File: config.mk
export PLATFORM = ihp-sg13g2
export DESIGN_NAME = z_pwm
export DESIGN_NICKNAME = d
export VERILOG_FILES = /design/src/rtl/z_pwm_pkg.sv /design/src/rtl/z_pwm_ramp.sv /design/src/rtl/z_pwm.sv
export SDC_FILE = /design/constraint.sdc
export NUM_CORES = 1
export LEC_CHECK = 0
export ABC_AREA = 1
export CAP_MARGIN = 20
export CORE_MARGIN = 22
export CORE_UTILIZATION = 56
export DETAILED_ROUTE_END_ITERATION = 12
export DONT_BUFFER_PORTS = 1
export PLACE_DENSITY = 0.77
export SYNTH_ARGS = -nofsm -noshare
export SYNTH_HDL_FRONTEND = slang
export SYNTH_SLANG_ARGS = --single-unit
File: constraint.sdc
create_clock -name clk -period 1.1 [get_ports clk]
set_input_delay 0.22 -clock clk [delete_from_list [all_inputs] [get_ports clk]]
set_output_delay 0.22 -clock clk [all_outputs]
set_load 0.03 [all_outputs]
File: src/rtl/z_pwm_pkg.sv
// ---------------------------------------------------------------------------
// z_pwm_pkg : shared levels and ramp direction encoding for the breathing PWM
// Rev 1.0
// ---------------------------------------------------------------------------
`default_nettype none

package z_pwm_pkg;

  localparam logic HIGH = 1'b1;
  localparam logic LOW  = 1'b0;

  typedef enum logic {
    DIR_UP   = 1'b0,
    DIR_DOWN = 1'b1
  } dir_e;

  // A single-frame-per-step ramp still needs a 1-bit frame register.
  function automatic int frame_w(input int fps);
    return (fps > 1) ? $clog2(fps) : 1;
  endfunction

endpackage

`default_nettype wire

File: src/rtl/z_pwm_ramp.sv
// ---------------------------------------------------------------------------
// z_pwm_ramp : frame counter and triangle-envelope duty/direction update
// Rev 1.0
// ---------------------------------------------------------------------------
`default_nettype none

module z_pwm_ramp
  import z_pwm_pkg::*;
#(
  parameter int CNT_W           = 8,
  parameter int PERIOD          = 200,
  parameter int STEP            = 1,
  parameter int FRAMES_PER_STEP = 4
) (
  input  logic           clk,
  input  logic           rst_n,
  input  logic           en,
  input  logic           frame_end,
  output logic [CNT_W:0] duty
);

  localparam int                 FRAME_W    = frame_w(FRAMES_PER_STEP);
  localparam logic [FRAME_W-1:0] FRAME_LAST = FRAME_W'(FRAMES_PER_STEP - 1);
  localparam logic [FRAME_W-1:0] FRAME_ONE  = FRAME_W'(1);
  localparam logic [CNT_W:0]     PERIOD_D   = (CNT_W + 1)'(PERIOD);
  localparam logic [CNT_W:0]     STEP_D     = (CNT_W + 1)'(STEP);
  localparam logic [CNT_W+1:0]   PERIOD_X   = (CNT_W + 2)'(PERIOD);
  localparam logic [CNT_W+1:0]   STEP_X     = (CNT_W + 2)'(STEP);

  logic [FRAME_W-1:0] frame_q, frame_d;
  logic [CNT_W:0]     duty_q, duty_d;
  dir_e               dir_q, dir_d;
  logic [CNT_W+1:0]   duty_up;

  always_comb begin
    frame_d = frame_q;
    duty_d  = duty_q;
    dir_d   = dir_q;
    // Extra headroom bit so duty+STEP cannot wrap before the saturation test.
    duty_up = {1'b0, duty_q} + STEP_X;
    if (en && frame_end) begin
      if (frame_q == FRAME_LAST) begin
        frame_d = '0;
        if (dir_q == DIR_UP) begin
          if (duty_up >= PERIOD_X) begin
            duty_d = PERIOD_D;
            dir_d  = DIR_DOWN;
          end else begin
            duty_d = duty_up[CNT_W:0];
          end
        end else begin
          if (duty_q <= STEP_D) begin
            duty_d = '0;
            dir_d  = DIR_UP;
          end else begin
            duty_d = duty_q - STEP_D;
          end
        end
      end else begin
        frame_d = frame_q + FRAME_ONE;
      end
    end
  end

  always_ff @(posedge clk or negedge rst_n) begin
    if (!rst_n) begin
      frame_q <= '0;
      duty_q  <= '0;
      dir_q   <= DIR_UP;
    end else begin
      frame_q <= frame_d;
      duty_q  <= duty_d;
      dir_q   <= dir_d;
    end
  end

  assign duty = duty_q;

endmodule

`default_nettype wire

File: src/rtl/z_pwm.sv
// ---------------------------------------------------------------------------
// z_pwm : breathing-light PWM top; period counter, duty compare, output flop
// Rev 1.0
// ---------------------------------------------------------------------------
`default_nettype none

module z_pwm
  import z_pwm_pkg::*;
#(
  parameter int CNT_W           = 8,
  parameter int PERIOD          = 200,
  parameter int STEP            = 1,
  parameter int FRAMES_PER_STEP = 4
) (
  input  logic clk,
  input  logic rst_n,
  input  logic en,
  output logic wave
);

  localparam logic [CNT_W:0] CNT_LAST = (CNT_W + 1)'(PERIOD - 1);
  localparam logic [CNT_W:0] CNT_ONE  = (CNT_W + 1)'(1);

  logic [CNT_W:0] cnt_q, cnt_d;
  logic           wave_q, wave_d;
  logic           frame_end;
  logic [CNT_W:0] duty;

  always_comb begin
    frame_end = en && (cnt_q == CNT_LAST);
    cnt_d     = cnt_q;
    if (en) begin
      cnt_d = frame_end ? '0 : cnt_q + CNT_ONE;
    end
    // Compare uses the duty that is current this cycle; a duty update on the
    // frame-end edge therefore only affects the following frame.
    wave_d = (en && (cnt_q < duty)) ? HIGH : LOW;
  end

  always_ff @(posedge clk or negedge rst_n) begin
    if (!rst_n) begin
      cnt_q  <= '0;
      wave_q <= LOW;
    end else begin
      cnt_q  <= cnt_d;
      wave_q <= wave_d;
    end
  end

  z_pwm_ramp #(
    .CNT_W          (CNT_W),
    .PERIOD         (PERIOD),
    .STEP           (STEP),
    .FRAMES_PER_STEP(FRAMES_PER_STEP)
  ) u_ramp (
    .clk      (clk),
    .rst_n    (rst_n),
    .en       (en),
    .frame_end(frame_end),
    .duty     (duty)
  );

  assign wave = wave_q;

endmodule

`default_nettype wire

==> results of run 1 <==
==> synthesized netlist by cell type, drive strengths merged <==
cell type  number  area share (%)
nor2b           3             1.2
nor4            2            0.87
and2            1            0.36
xnor2           8             4.6
nor2           24             7.1
a21oi          11             4.2
a22oi           9             3.9
dfrbpq         22              43
a221oi          1            0.58
nand2          43              13
nor3            5             2.1
nand3           8             2.9
nand3b          2             1.0
xor2            3             1.7
nand4           5             2.2
inv            30             6.7
buf             2            0.87
a21o            2             1.0
o21ai           8             2.9
==> through the flow <==
stage                     std cells  hold WS, ps  setup WS (ps)  utilization, %
after floorplan                 189          270         -0.639               -
after global placement          231          284          -76.5            65.8
after detailed placement        231          288           -109            65.8
after CTS                       243         78.1           -118            68.8
after global routing            247         64.5           -298            71.1
final                           247         79.9           -178            71.1
==> cell type report <==
type | instances | area, µm² | area share, %
clock buffers | 5 | 45.4 | 1.49
repair buffers | 53 | 405 | 13.3
clock inverters | 2 | 10.9 | 0.357
multi-input cells | 135 | 1320 | 43.4
inverters | 30 | 178 | 5.83
flip-flops and latches | 22 | 1090 | 35.6
==> worst paths after layout <==
check,slack (ps),to,cells after the start
setup / recovery,-180,u_ramp.duty[5],12
hold / removal,80,cnt_q[0],1
setup reg to reg,-180,u_ramp.duty[5],12
hold reg to reg,310,u_ramp.frame_q[0],1
max in group asynchronous,960,u_ramp.dir_q,0
min in group asynchronous,100,cnt_q[5],0
==> power by group <==
group          internal (W)  total, W  switching, W
logic              0.000195  0.000449      0.000254
registers           0.00129   0.00139     0.0000952
clock network     0.0000965  0.000275      0.000178
total               0.00158   0.00211      0.000527
==> layer usage <==
metal   vias to the layer above  GRT usage, %  part of all wire, %
Metal1                      752             -                    -
Metal2                      670          15.8                   51
Metal4                        0         0.870                  9.8
Metal5                        -             0                    0
Metal3                       74          8.37                   39
==> flip-flops by register name, indices dropped and copies added, names as in the netlist <==
name,cells
cnt_q,9
u_ramp.dir_q,1
u_ramp.duty,9
u_ramp.frame_q,2
wave,1
==> worst max-delay path: stages (launching register included) <==
cell and delay [ps]:
dfrbpq_2 200, inv_2 40, buf_1 110, nor2_2 60, nand2_1 50, nand2_1 100, a21oi_2 100, nand2_1 60
nand3_1 70, buf_2 100, buf_1 70, nand4_1 100, a21oi_1 90
==> kinds of logic after synthesis <==
logic type / synth area share (%)
xor gates and xnor gates: 6.36
DFF: 42.9
AOI/OAI and AO/OA: 12.6
buffers and inverters: 7.59
and+or+nand+nor: 30.6
==> repair_timing <==
item / in CTS / in global routing
setup buffers: 5 / 5
endpoints found under the setup margin: 12 / 15
resized for setup: 7 / 22
cloned: 0 / 0
pin swaps: 4 / 3
==> summary.md, run 1 <==
| Metric | Value |
|---|---|
| Status | `finished, violations left` |
| Failing checks | `setup timing` |
| First-pass GRT wire length | `8160 µm` |
| Synth warnings | `1` |
| Setup_tns | `-1190 ps` |
| Setup crit end kind | `register` |
| Share of layout cells above drive strength 1 | `19.4%` |
| Iteration count of the initial detailed-routing pass | `5` |
| Final wirelength | `5070 µm` |
| Pwr Density | `692 mW/mm²` |
| IO Count | `4` |
| Die Area | `0.0123 mm²` |
| Longest Clk Path Bufs | `2` |
| Slew margin rel. | `92.3%` |
| Post-Syn Area | `0.00251 mm²` |
| Worst setup margin | `-178 ps` |
| Syn_nets | `192` |
| Largest net degree at the start of global routing | `23` |
| Final min period | `1280 ps` |
| Most frequent cells in the layout | `45 x buf_1, 34 x nand2_1, 26 x inv_1, 17 x dfrbpq_1, 16 x nor2_1` |
| Final setup vio count | `12` |
| Via Count | `1496` |
| Reg2reg start | `u_ramp.duty[2]` |
| Hold/Removal Path Class | `primary input to register` |
| Post-DP HPWL | `3860 µm` |
| Pleak | `95.8 nW` |
| Post-DRT Antenna Nets | `0` |
| Crit path launch | `u_ramp.duty[2]` |
| Fillers | `198` |
| Tot GR Track Use | `5.99%` |
| Register area share after synthesis | `42.9%` |
| Total power | `0.00211 W` |
| Final Max Slew Viols | `0` |
| Antenna diode count | `0` |
| Core Rows | `17` |
| Max Freq | `0.783 GHz` |
| 1st-iter DRT viols | `90` |
| Worst vdd ir | `6.19 mV` |
| Placed cell area | `0.00282 mm²` |
| Initial cell density of the core | `58.6%` |
| Period Utilization, post-route | `116%` |
| Metal2 WL | `2590 µm` |
| Clock H-tree levels | `2` |
| CTS buffer count | `5` |
| Area Overhead vs Synth | `21.5%` |
| Worst skew pair latency | `210 ps` |
| Avg Synthesized Cell Area | `13.3 µm²` |
| Die Span X | `111 µm` |
| DRC viols | `0` |
| GRT Residual Overflow | `0` |
| Crit path required time | `1170 ps` |
| Hold_buf cts | `0` |
| Design Area, Final | `0.00305 mm²` |
| Wire length on Metal4 | `497 µm` |
| Vias per std cell | `6.06` |
| Vias in the first global route | `1427` |
| Die Span Y | `111 µm` |
| Transition time of the tightest slew-check pin | `193 ps` |
| Clock Skews | `12.5 ps` |
| Tap Count | `0` |
| Commonest non-fill, non-tap cell in the layout | `buf_1` |
| Hold path startpoint | `en` |
| Netlist cell types | `26` |
| Metal3 WL | `1980 µm` |
| Clock Sinks | `22` |
| GPL Wtd Cong | `0.473` |
| Arrival time worst endpoint | `1350 ps` |
| Port-buffer cells | `0` |
| Root Driver | `buf_2` |
| Mapped Cells | `189` |
| Clock transition at path regs | `70 ps` |
| Final net count | `250` |
| Pins over their fanout limit | `0` |
| CORE AREA | `0.00429 mm²` |
| CTS tree | `done` |
| Final Hold Viols | `0` |
| Crit Path Max Fanout | `3` |
| Wire length per cell | `20.5 µm` |
| Initial antenna violation count | `0` |
| Yosys reg bits | `22` |
| # Max-Cap Violations | `0` |
| Unrepaired setup endpoints after global routing | `true` |
| Worst Setup Path Type | `register to register` |
| CP Launch Type | `register` |
Note: power is estimated with default switching activity, not from simulation.
==> inputs of run 2 (changes only) <==
- CORE_UTILIZATION: 56 -> 62
- PLACE_DENSITY: 0.77 -> 0.81
- clock period: 1.1 -> 1.2 ns (I/O delays scaled with it)
==> run 2 against run 1 <==
Against the previous run: the run still ends with setup timing unresolved; clock skew is 2.2 ps lower; register-to-register slack better by 150 ps; worst hold slack better by 34 ps; final cell count is 6.1% lower; non-clock buffer count is 15 lower; count of clock-buffer cells in the layout stayed put; die area is 5.9% lower; fmax is 3.8% higher; clock power is 12% lower.
==> summary.md, run 2 (synthesis results as in run 1) <==
| Metric | Value |
|---|---|
| # Max-Cap Violations | `0 (unchanged)` |
| 1st-iter DRT viols | `95 (was 90)` |
| Core Rows | `16 (was 17)` |
| Hold slack | `113 ps (was 79.9 ps)` |
| Clock Power Share | `12.9% (was 13.0%)` |
| Longest Clk Path Bufs | `2 (unchanged)` |
| CTS buffer count | `5 (unchanged)` |
| Die Span Y | `108 µm (was 111 µm)` |
| Clock H-tree levels | `2 (unchanged)` |
| Wire length on Metal4 | `284 µm (was 497 µm)` |
| Root Driver | `buf_2 (unchanged)` |
| Final Max Slew Viols | `0 (unchanged)` |
| Final min period | `1230 ps (was 1280 ps)` |
| GRT Residual Overflow | `0 (unchanged)` |
| GPL Wtd Cong | `0.468 (was 0.473)` |
| Share of layout cells above drive strength 1 | `17.2% (was 19.4%)` |
| Die Area | `0.0116 mm² (was 0.0123 mm²)` |
| Final wirelength | `4530 µm (was 5070 µm)` |
| Initial cell density of the core | `65.5% (was 58.6%)` |
| Worst setup margin | `-31.5 ps (was -178 ps)` |
| Via Count | `1397 (was 1496)` |
| Period Utilization, post-route | `103% (was 116%)` |
| FF+latch area | `0.00109 mm² (unchanged)` |
| Crit path launch | `u_ramp.duty[0] (was u_ramp.duty[2])` |
| Crit path required time | `1280 ps (was 1170 ps)` |
| DRC viols | `0 (unchanged)` |
| Worst Setup Path Type | `register to register (unchanged)` |
| Post-DRT Antenna Nets | `0 (unchanged)` |
| Crit Path Max Fanout | `5 (was 3)` |
| Sequential share of power | `68.4% (was 65.7%)` |
| Clock Skews | `10.3 ps (was 12.5 ps)` |
| Metal2 WL | `2290 µm (was 2590 µm)` |
| Pint | `0.00143 W (was 0.00158 W)` |
| Comb pwr share | `18.7% (was 21.3%)` |
| Commonest non-fill, non-tap cell in the layout | `nand2_1 (was buf_1)` |
| Metal3 WL | `1940 µm (was 1980 µm)` |
| CP Launch Type | `register (unchanged)` |
| Pins over their fanout limit | `0 (unchanged)` |
| Transition time of the tightest slew-check pin | `183 ps (was 193 ps)` |
| Unrepaired setup endpoints after global routing | `true (unchanged)` |
| Clock transition at path regs | `70 ps (about the same)` |
| Sw frac | `24.4% (was 25.0%)` |
| Wire length per cell | `19.5 µm (was 20.5 µm)` |
| Worst skew pair latency | `200 ps (was 210 ps)` |
| Initial antenna violation count | `0 (unchanged)` |
| CTS tree | `done (unchanged)` |
| Port-buffer cells | `0 (unchanged)` |
| Antenna diode count | `0 (unchanged)` |
| P_sw | `0.000460 W (was 0.000527 W)` |
| Final Hold Viols | `0 (unchanged)` |
| Iteration count of the initial detailed-routing pass | `4 (was 5)` |
| Final setup vio count | `6 (was 12)` |
| Setup crit end kind | `register (unchanged)` |
| IO Count | `4 (unchanged)` |
| Vias per std cell | `6.02 (was 6.06)` |
| Die Span X | `108 µm (was 111 µm)` |
| Area of the multi-input gates | `0.00130 mm² (was 0.00132 mm²)` |
| Clock Sinks | `22 (unchanged)` |
| Worst vdd ir | `4.43 mV (was 6.19 mV)` |
| Hold path startpoint | `en (unchanged)` |
| Tot GR Track Use | `6.07% (was 5.99%)` |
| Max Freq | `0.812 GHz (was 0.783 GHz)` |
| DR top layer | `Metal5 (was Metal4)` |
| Most frequent cells in the layout | `35 x nand2_1, 32 x buf_1, 27 x inv_1, 19 x nor2_1, 17 x dfrbpq_1 (was 45 x buf_1, 34 x nand2_1, 26 x inv_1, 17 x dfrbpq_1, 16 x nor2_1)` |
| Arrival time worst endpoint | `1310 ps (was 1350 ps)` |
| Failing checks | `setup timing (unchanged)` |
| Hold/Removal Path Class | `primary input to register (unchanged)` |
| Status | `finished, violations left (unchanged)` |
| Tap Count | `0 (unchanged)` |
| Pwr Density | `650 mW/mm² (was 692 mW/mm²)` |
| Vias in the first global route | `1329 (was 1427)` |
| Area Overhead vs Synth | `15.8% (was 21.5%)` |
| Total power | `0.00189 W (was 0.00211 W)` |
| Pleak | `75.4 nW (was 95.8 nW)` |
| Final net count | `235 (was 250)` |
| Largest net degree at the start of global routing | `23 (unchanged)` |
| CORE AREA | `0.00383 mm² (was 0.00429 mm²)` |
| Slew margin rel. | `92.7% (was 92.3%)` |
| Post-DP HPWL | `3330 µm (was 3860 µm)` |
| Reg2reg start | `u_ramp.duty[0] (was u_ramp.duty[2])` |
| Fillers | `168 (was 198)` |
| First-pass GRT wire length | `7620 µm (was 8160 µm)` |
-- run 2: timing repair --
item | CTS | global route
setup buffers | 2 | 11
hold buffers | 0 | 0
gates resized for setup | 3 | 21
gates cloned | 0 | 0
setup endpoints to repair | 4 | 13
pin swaps | 0 | 12
-- run 2: layout make-up --
type | count | area share (%)
timing repair buffer | 38 | 10.0
inverter | 30 | 5.93
multi-input combinational | 135 | 44.7
clock inverter | 2 | 0.374
sequential | 22 | 37.4
clock buffer | 5 | 1.56
-- run 2: metal layers --
layer,up-vias,global-route usage [%]
Metal5,-,0
Metal4,2,0.174
Metal2,629,15.8
Metal3,47,9.22
Metal1,719,-
-- run 2: final timing paths --
path	endpoint	slack, ps	depth (start not counted)
min in group asynchronous	u_ramp.duty[6]	130	0
worst max-delay path	u_ramp.dir_q	-30	11
worst max register to register	u_ramp.dir_q	-30	11
worst min register to register	u_ramp.frame_q[1]	310	1
max in group asynchronous	cnt_q[1]	1030	0
worst min-delay path	cnt_q[3]	110	1
-- run 2: per-stage QoR --
stage / worst slack (ps) / util [%] / TNS (ps) / std cells / instance area [µm²]
global route: -151 / 75.9 / -1040 / 232 / 2910
global placement: 63.2 / 69.8 / 0 / 212 / 2670
CTS: 5.31 / 71.8 / 0 / 221 / 2750
finish: -31.5 / 75.9 / -142 / 232 / 2910
floorplan: 59.9 / - / 0 / 189 / 2510
detailed placement: -30.6 / 69.8 / -36.6 / 212 / 2670
-- run 2: power by group through the flow --
stage	sequential, W	combinational, W	clock (W)
2_1_floorplan	0.00128	0.000236	0
3_3_place_gp	0.00130	0.000285	0
3_5_place_dp	0.00131	0.000295	0
4_1_cts	0.00129	0.000297	0.000251
5_1_grt	0.00131	0.000409	0.000282
6_report	0.00129	0.000354	0.000243
-- run 2: critical path, cell delays in order (launching register included) --
cell	delay [ps]
dfrbpq_2	200
nand2_2	60
nor3_2	130
buf_2	120
nand2_2	60
nand2_1	50
nand2_2	60
nand2_2	40
nand3_1	160
nand2_1	100
nand2_2	60
a22oi_1	70
==> inputs of run 3 (changes only) <==
- CORE_UTILIZATION: 62 -> 50
- PLACE_DENSITY: 0.81 -> 0.67
==> run 3 against run 2 <==
Against the previous run: the run still ends with setup timing unresolved; die area grew 14%; worst hold slack improved by 8.7 ps; fmax decreased by 0.89%; largest cell class unchanged.
==> summary.md, run 3 (synthesis results as in run 1) <==
| Metric | Value |
|---|---|
| Status | `finished, violations left (unchanged)` |
| Failing checks | `setup timing (unchanged)` |
| Initial cell density of the core | `52.3% (was 65.5%)` |
| Via Count | `1328 (was 1397)` |
| Die Span Y | `115 µm (was 108 µm)` |
| Port-buffer cells | `0 (unchanged)` |
| Hold_buf cts | `0 (unchanged)` |
| Die Span X | `115 µm (was 108 µm)` |
| Comb pwr share | `16.4% (was 18.7%)` |
| Final wirelength | `4420 µm (was 4530 µm)` |
| Tap Count | `0 (unchanged)` |
| Max Freq | `0.805 GHz (was 0.812 GHz)` |
| Metal2 WL | `2380 µm (was 2290 µm)` |
| Worst setup margin | `-42.6 ps (was -31.5 ps)` |
| Wire length on Metal4 | `143 µm (was 284 µm)` |
| Tot GR Track Use | `4.99% (was 6.07%)` |
| Crit path largest cell delay | `200 ps (about the same)` |
| Clock Power Share | `16.8% (was 12.9%)` |
| Post-DRT Antenna Nets | `0 (unchanged)` |
| Area Overhead vs Synth | `14.4% (was 15.8%)` |
| Pint | `0.00148 W (was 0.00143 W)` |
| Bufs and invs on worst path | `1 (unchanged)` |
| Die Area | `0.0132 mm² (was 0.0116 mm²)` |
| Crit-path slowest cell | `dfrbpq_2 (unchanged)` |
| Worst skew pair latency | `190 ps (was 200 ps)` |
| Worst Setup Path Type | `register to register (unchanged)` |
| FF+latch area | `0.00108 mm² (was 0.00109 mm²)` |
| Final Max Slew Viols | `0 (unchanged)` |
| Clock H-tree levels | `2 (unchanged)` |
| Arrival time worst endpoint | `1300 ps (was 1310 ps)` |
| IO Count | `4 (unchanged)` |
| Longest Clk Path Bufs | `2 (unchanged)` |
| Slew margin rel. | `93.2% (was 92.7%)` |
| Delay-heaviest family, CP | `simple AND/OR/NAND/NOR gates (unchanged)` |
| Iteration count of the initial detailed-routing pass | `4 (unchanged)` |
| Period Utilization, post-route | `104% (was 103%)` |
| Crit Path Max Fanout | `4 (was 5)` |
| GPL Wtd Cong | `0.487 (was 0.468)` |
| Final Hold Viols | `0 (unchanged)` |
| Clock Skews | `4.77 ps (was 10.3 ps)` |
| Area of the multi-input gates | `0.00129 mm² (was 0.00130 mm²)` |
| Cell Chain, Critical Path | `nand2_2, nor3_2, nand3_1, buf_4, xnor2_1, nand3_1, nand2_1, nand2_2, a22oi_1 (was nand2_2, nor3_2, buf_2, nand2_2, nand2_1, nand2_2, nand2_2, nand3_1, nand2_1, nand2_2, a22oi_1)` |
| CP Launch Type | `register (unchanged)` |
| Unrepaired setup endpoints after global routing | `true (unchanged)` |
| Hold slack | `122 ps (was 113 ps)` |
| DRC viols | `0 (unchanged)` |
| First-pass GRT wire length | `7290 µm (was 7620 µm)` |
| Worst vdd ir | `8.66 mV (was 4.43 mV)` |
| Core Rows | `18 (was 16)` |
| CTS buffer count | `5 (unchanged)` |
| Clock transition at path regs | `40 ps (was 70 ps)` |
| Initial antenna violation count | `0 (unchanged)` |
| Busiest grt layer | `Metal2 (unchanged)` |
| Metal4 Use GR | `0.151% (was 0.174%)` |
| Clock Sinks | `22 (unchanged)` |
| CORE AREA | `0.00480 mm² (was 0.00383 mm²)` |
| Antenna diode count | `0 (unchanged)` |
| Largest net degree at the start of global routing | `23 (unchanged)` |
| Crit path required time | `1260 ps (was 1280 ps)` |
| Metal3 WL | `1900 µm (was 1940 µm)` |
| # Max-Cap Violations | `0 (unchanged)` |
| Pins over their fanout limit | `0 (unchanged)` |
| P_sw | `0.000438 W (was 0.000460 W)` |
| Hold/Removal Path Class | `primary input to register (unchanged)` |
| Vias in the first global route | `1313 (was 1329)` |
| Transition time of the tightest slew-check pin | `170 ps (was 183 ps)` |
| Vias per std cell | `5.90 (was 6.02)` |
| Most frequent cells in the layout | `36 x nand2_1, 29 x inv_1, 25 x buf_1, 20 x dfrbpq_1, 18 x nor2_1 (was 35 x nand2_1, 32 x buf_1, 27 x inv_1, 19 x nor2_1, 17 x dfrbpq_1)` |
| Commonest non-fill, non-tap cell in the layout | `nand2_1 (unchanged)` |
| GRT Metal3 Usage | `8.34% (was 9.22%)` |
| Setup_tns | `-145 ps (was -142 ps)` |
| Share of layout cells above drive strength 1 | `15.1% (was 17.2%)` |
| Final setup vio count | `6 (unchanged)` |
| Sequential share of power | `66.8% (was 68.4%)` |
| Root Driver | `buf_4 (was buf_2)` |
| Pwr Density | `667 mW/mm² (was 650 mW/mm²)` |
| Post-DP HPWL | `3230 µm (was 3330 µm)` |
| Setup crit end kind | `register (unchanged)` |
| Wire length per cell | `19.6 µm (was 19.5 µm)` |
| Final net count | `228 (was 235)` |
| CTS tree | `done (unchanged)` |
| Pleak | `133 nW (was 75.4 nW)` |
| Sw frac | `22.9% (was 24.4%)` |
| GRT Residual Overflow | `0 (unchanged)` |
| Grt Metal2 use | `11.9% (was 15.8%)` |
| Fillers | `271 (was 168)` |
| 1st-iter DRT viols | `79 (was 95)` |
| Final min period | `1240 ps (was 1230 ps)` |
-- run 3: worst paths after layout --
check / startpoint / slack [ps] / end / cells past startpoint
max: u_ramp.duty[0] / -40 / u_ramp.duty[3] / 9
min: en / 120 / cnt_q[0] / 1
max reg2reg: u_ramp.duty[0] / -40 / u_ramp.duty[3] / 9
min reg2reg: u_ramp.frame_q[1] / 300 / u_ramp.frame_q[1] / 1
max in group asynchronous: rst_n / 1030 / u_ramp.duty[2] / 0
min in group asynchronous: rst_n / 140 / cnt_q[8] / 0
-- run 3: what timing repair did --
action,in CTS,in global routing
setup endpoints to repair,0,12
setup buffers,0,6
resized for setup,0,18
-- run 3: area by class of cell --
cell class / instances / share of cell area (%)
Inverter: 30 / 5.87
Multi-Input combinational cell: 135 / 45.0
Clock buffer: 5 / 2.53
Clock inverter: 2 / 0.379
Sequential cell: 22 / 37.6
Timing Repair Buffer: 31 / 8.59
-- run 3: stage by stage --
stage	util, %	worst slack (ps)	area [µm²]	std cells	power, W
floorplan	-	59.9	2510	189	0.00151
global placement	55.7	70.3	2670	212	0.00159
detailed placement	55.7	30.1	2670	212	0.00160
CTS	57.4	5.40	2760	219	0.00192
global route	59.8	-118	2870	225	0.00201
finish	59.8	-42.6	2870	225	0.00192
-- run 3: power by group through the flow --
| stage | registers [W] | clock network (W) | logic, W |
|---|---|---|---|
| floorplan | 0.00128 | 0 | 0.000236 |
| global placement | 0.00129 | 0 | 0.000297 |
| detailed placement | 0.00129 | 0 | 0.000304 |
| CTS | 0.00128 | 0.000332 | 0.000306 |
| global route | 0.00130 | 0.000360 | 0.000354 |
| finish | 0.00128 | 0.000322 | 0.000314 |
-- run 3: metal layers --
metal / share of wire [%] / vias up
Metal1: - / 705
Metal2: 54 / 597
Metal3: 43 / 24
Metal4: 3.2 / 2
Metal5: 0.023 / -
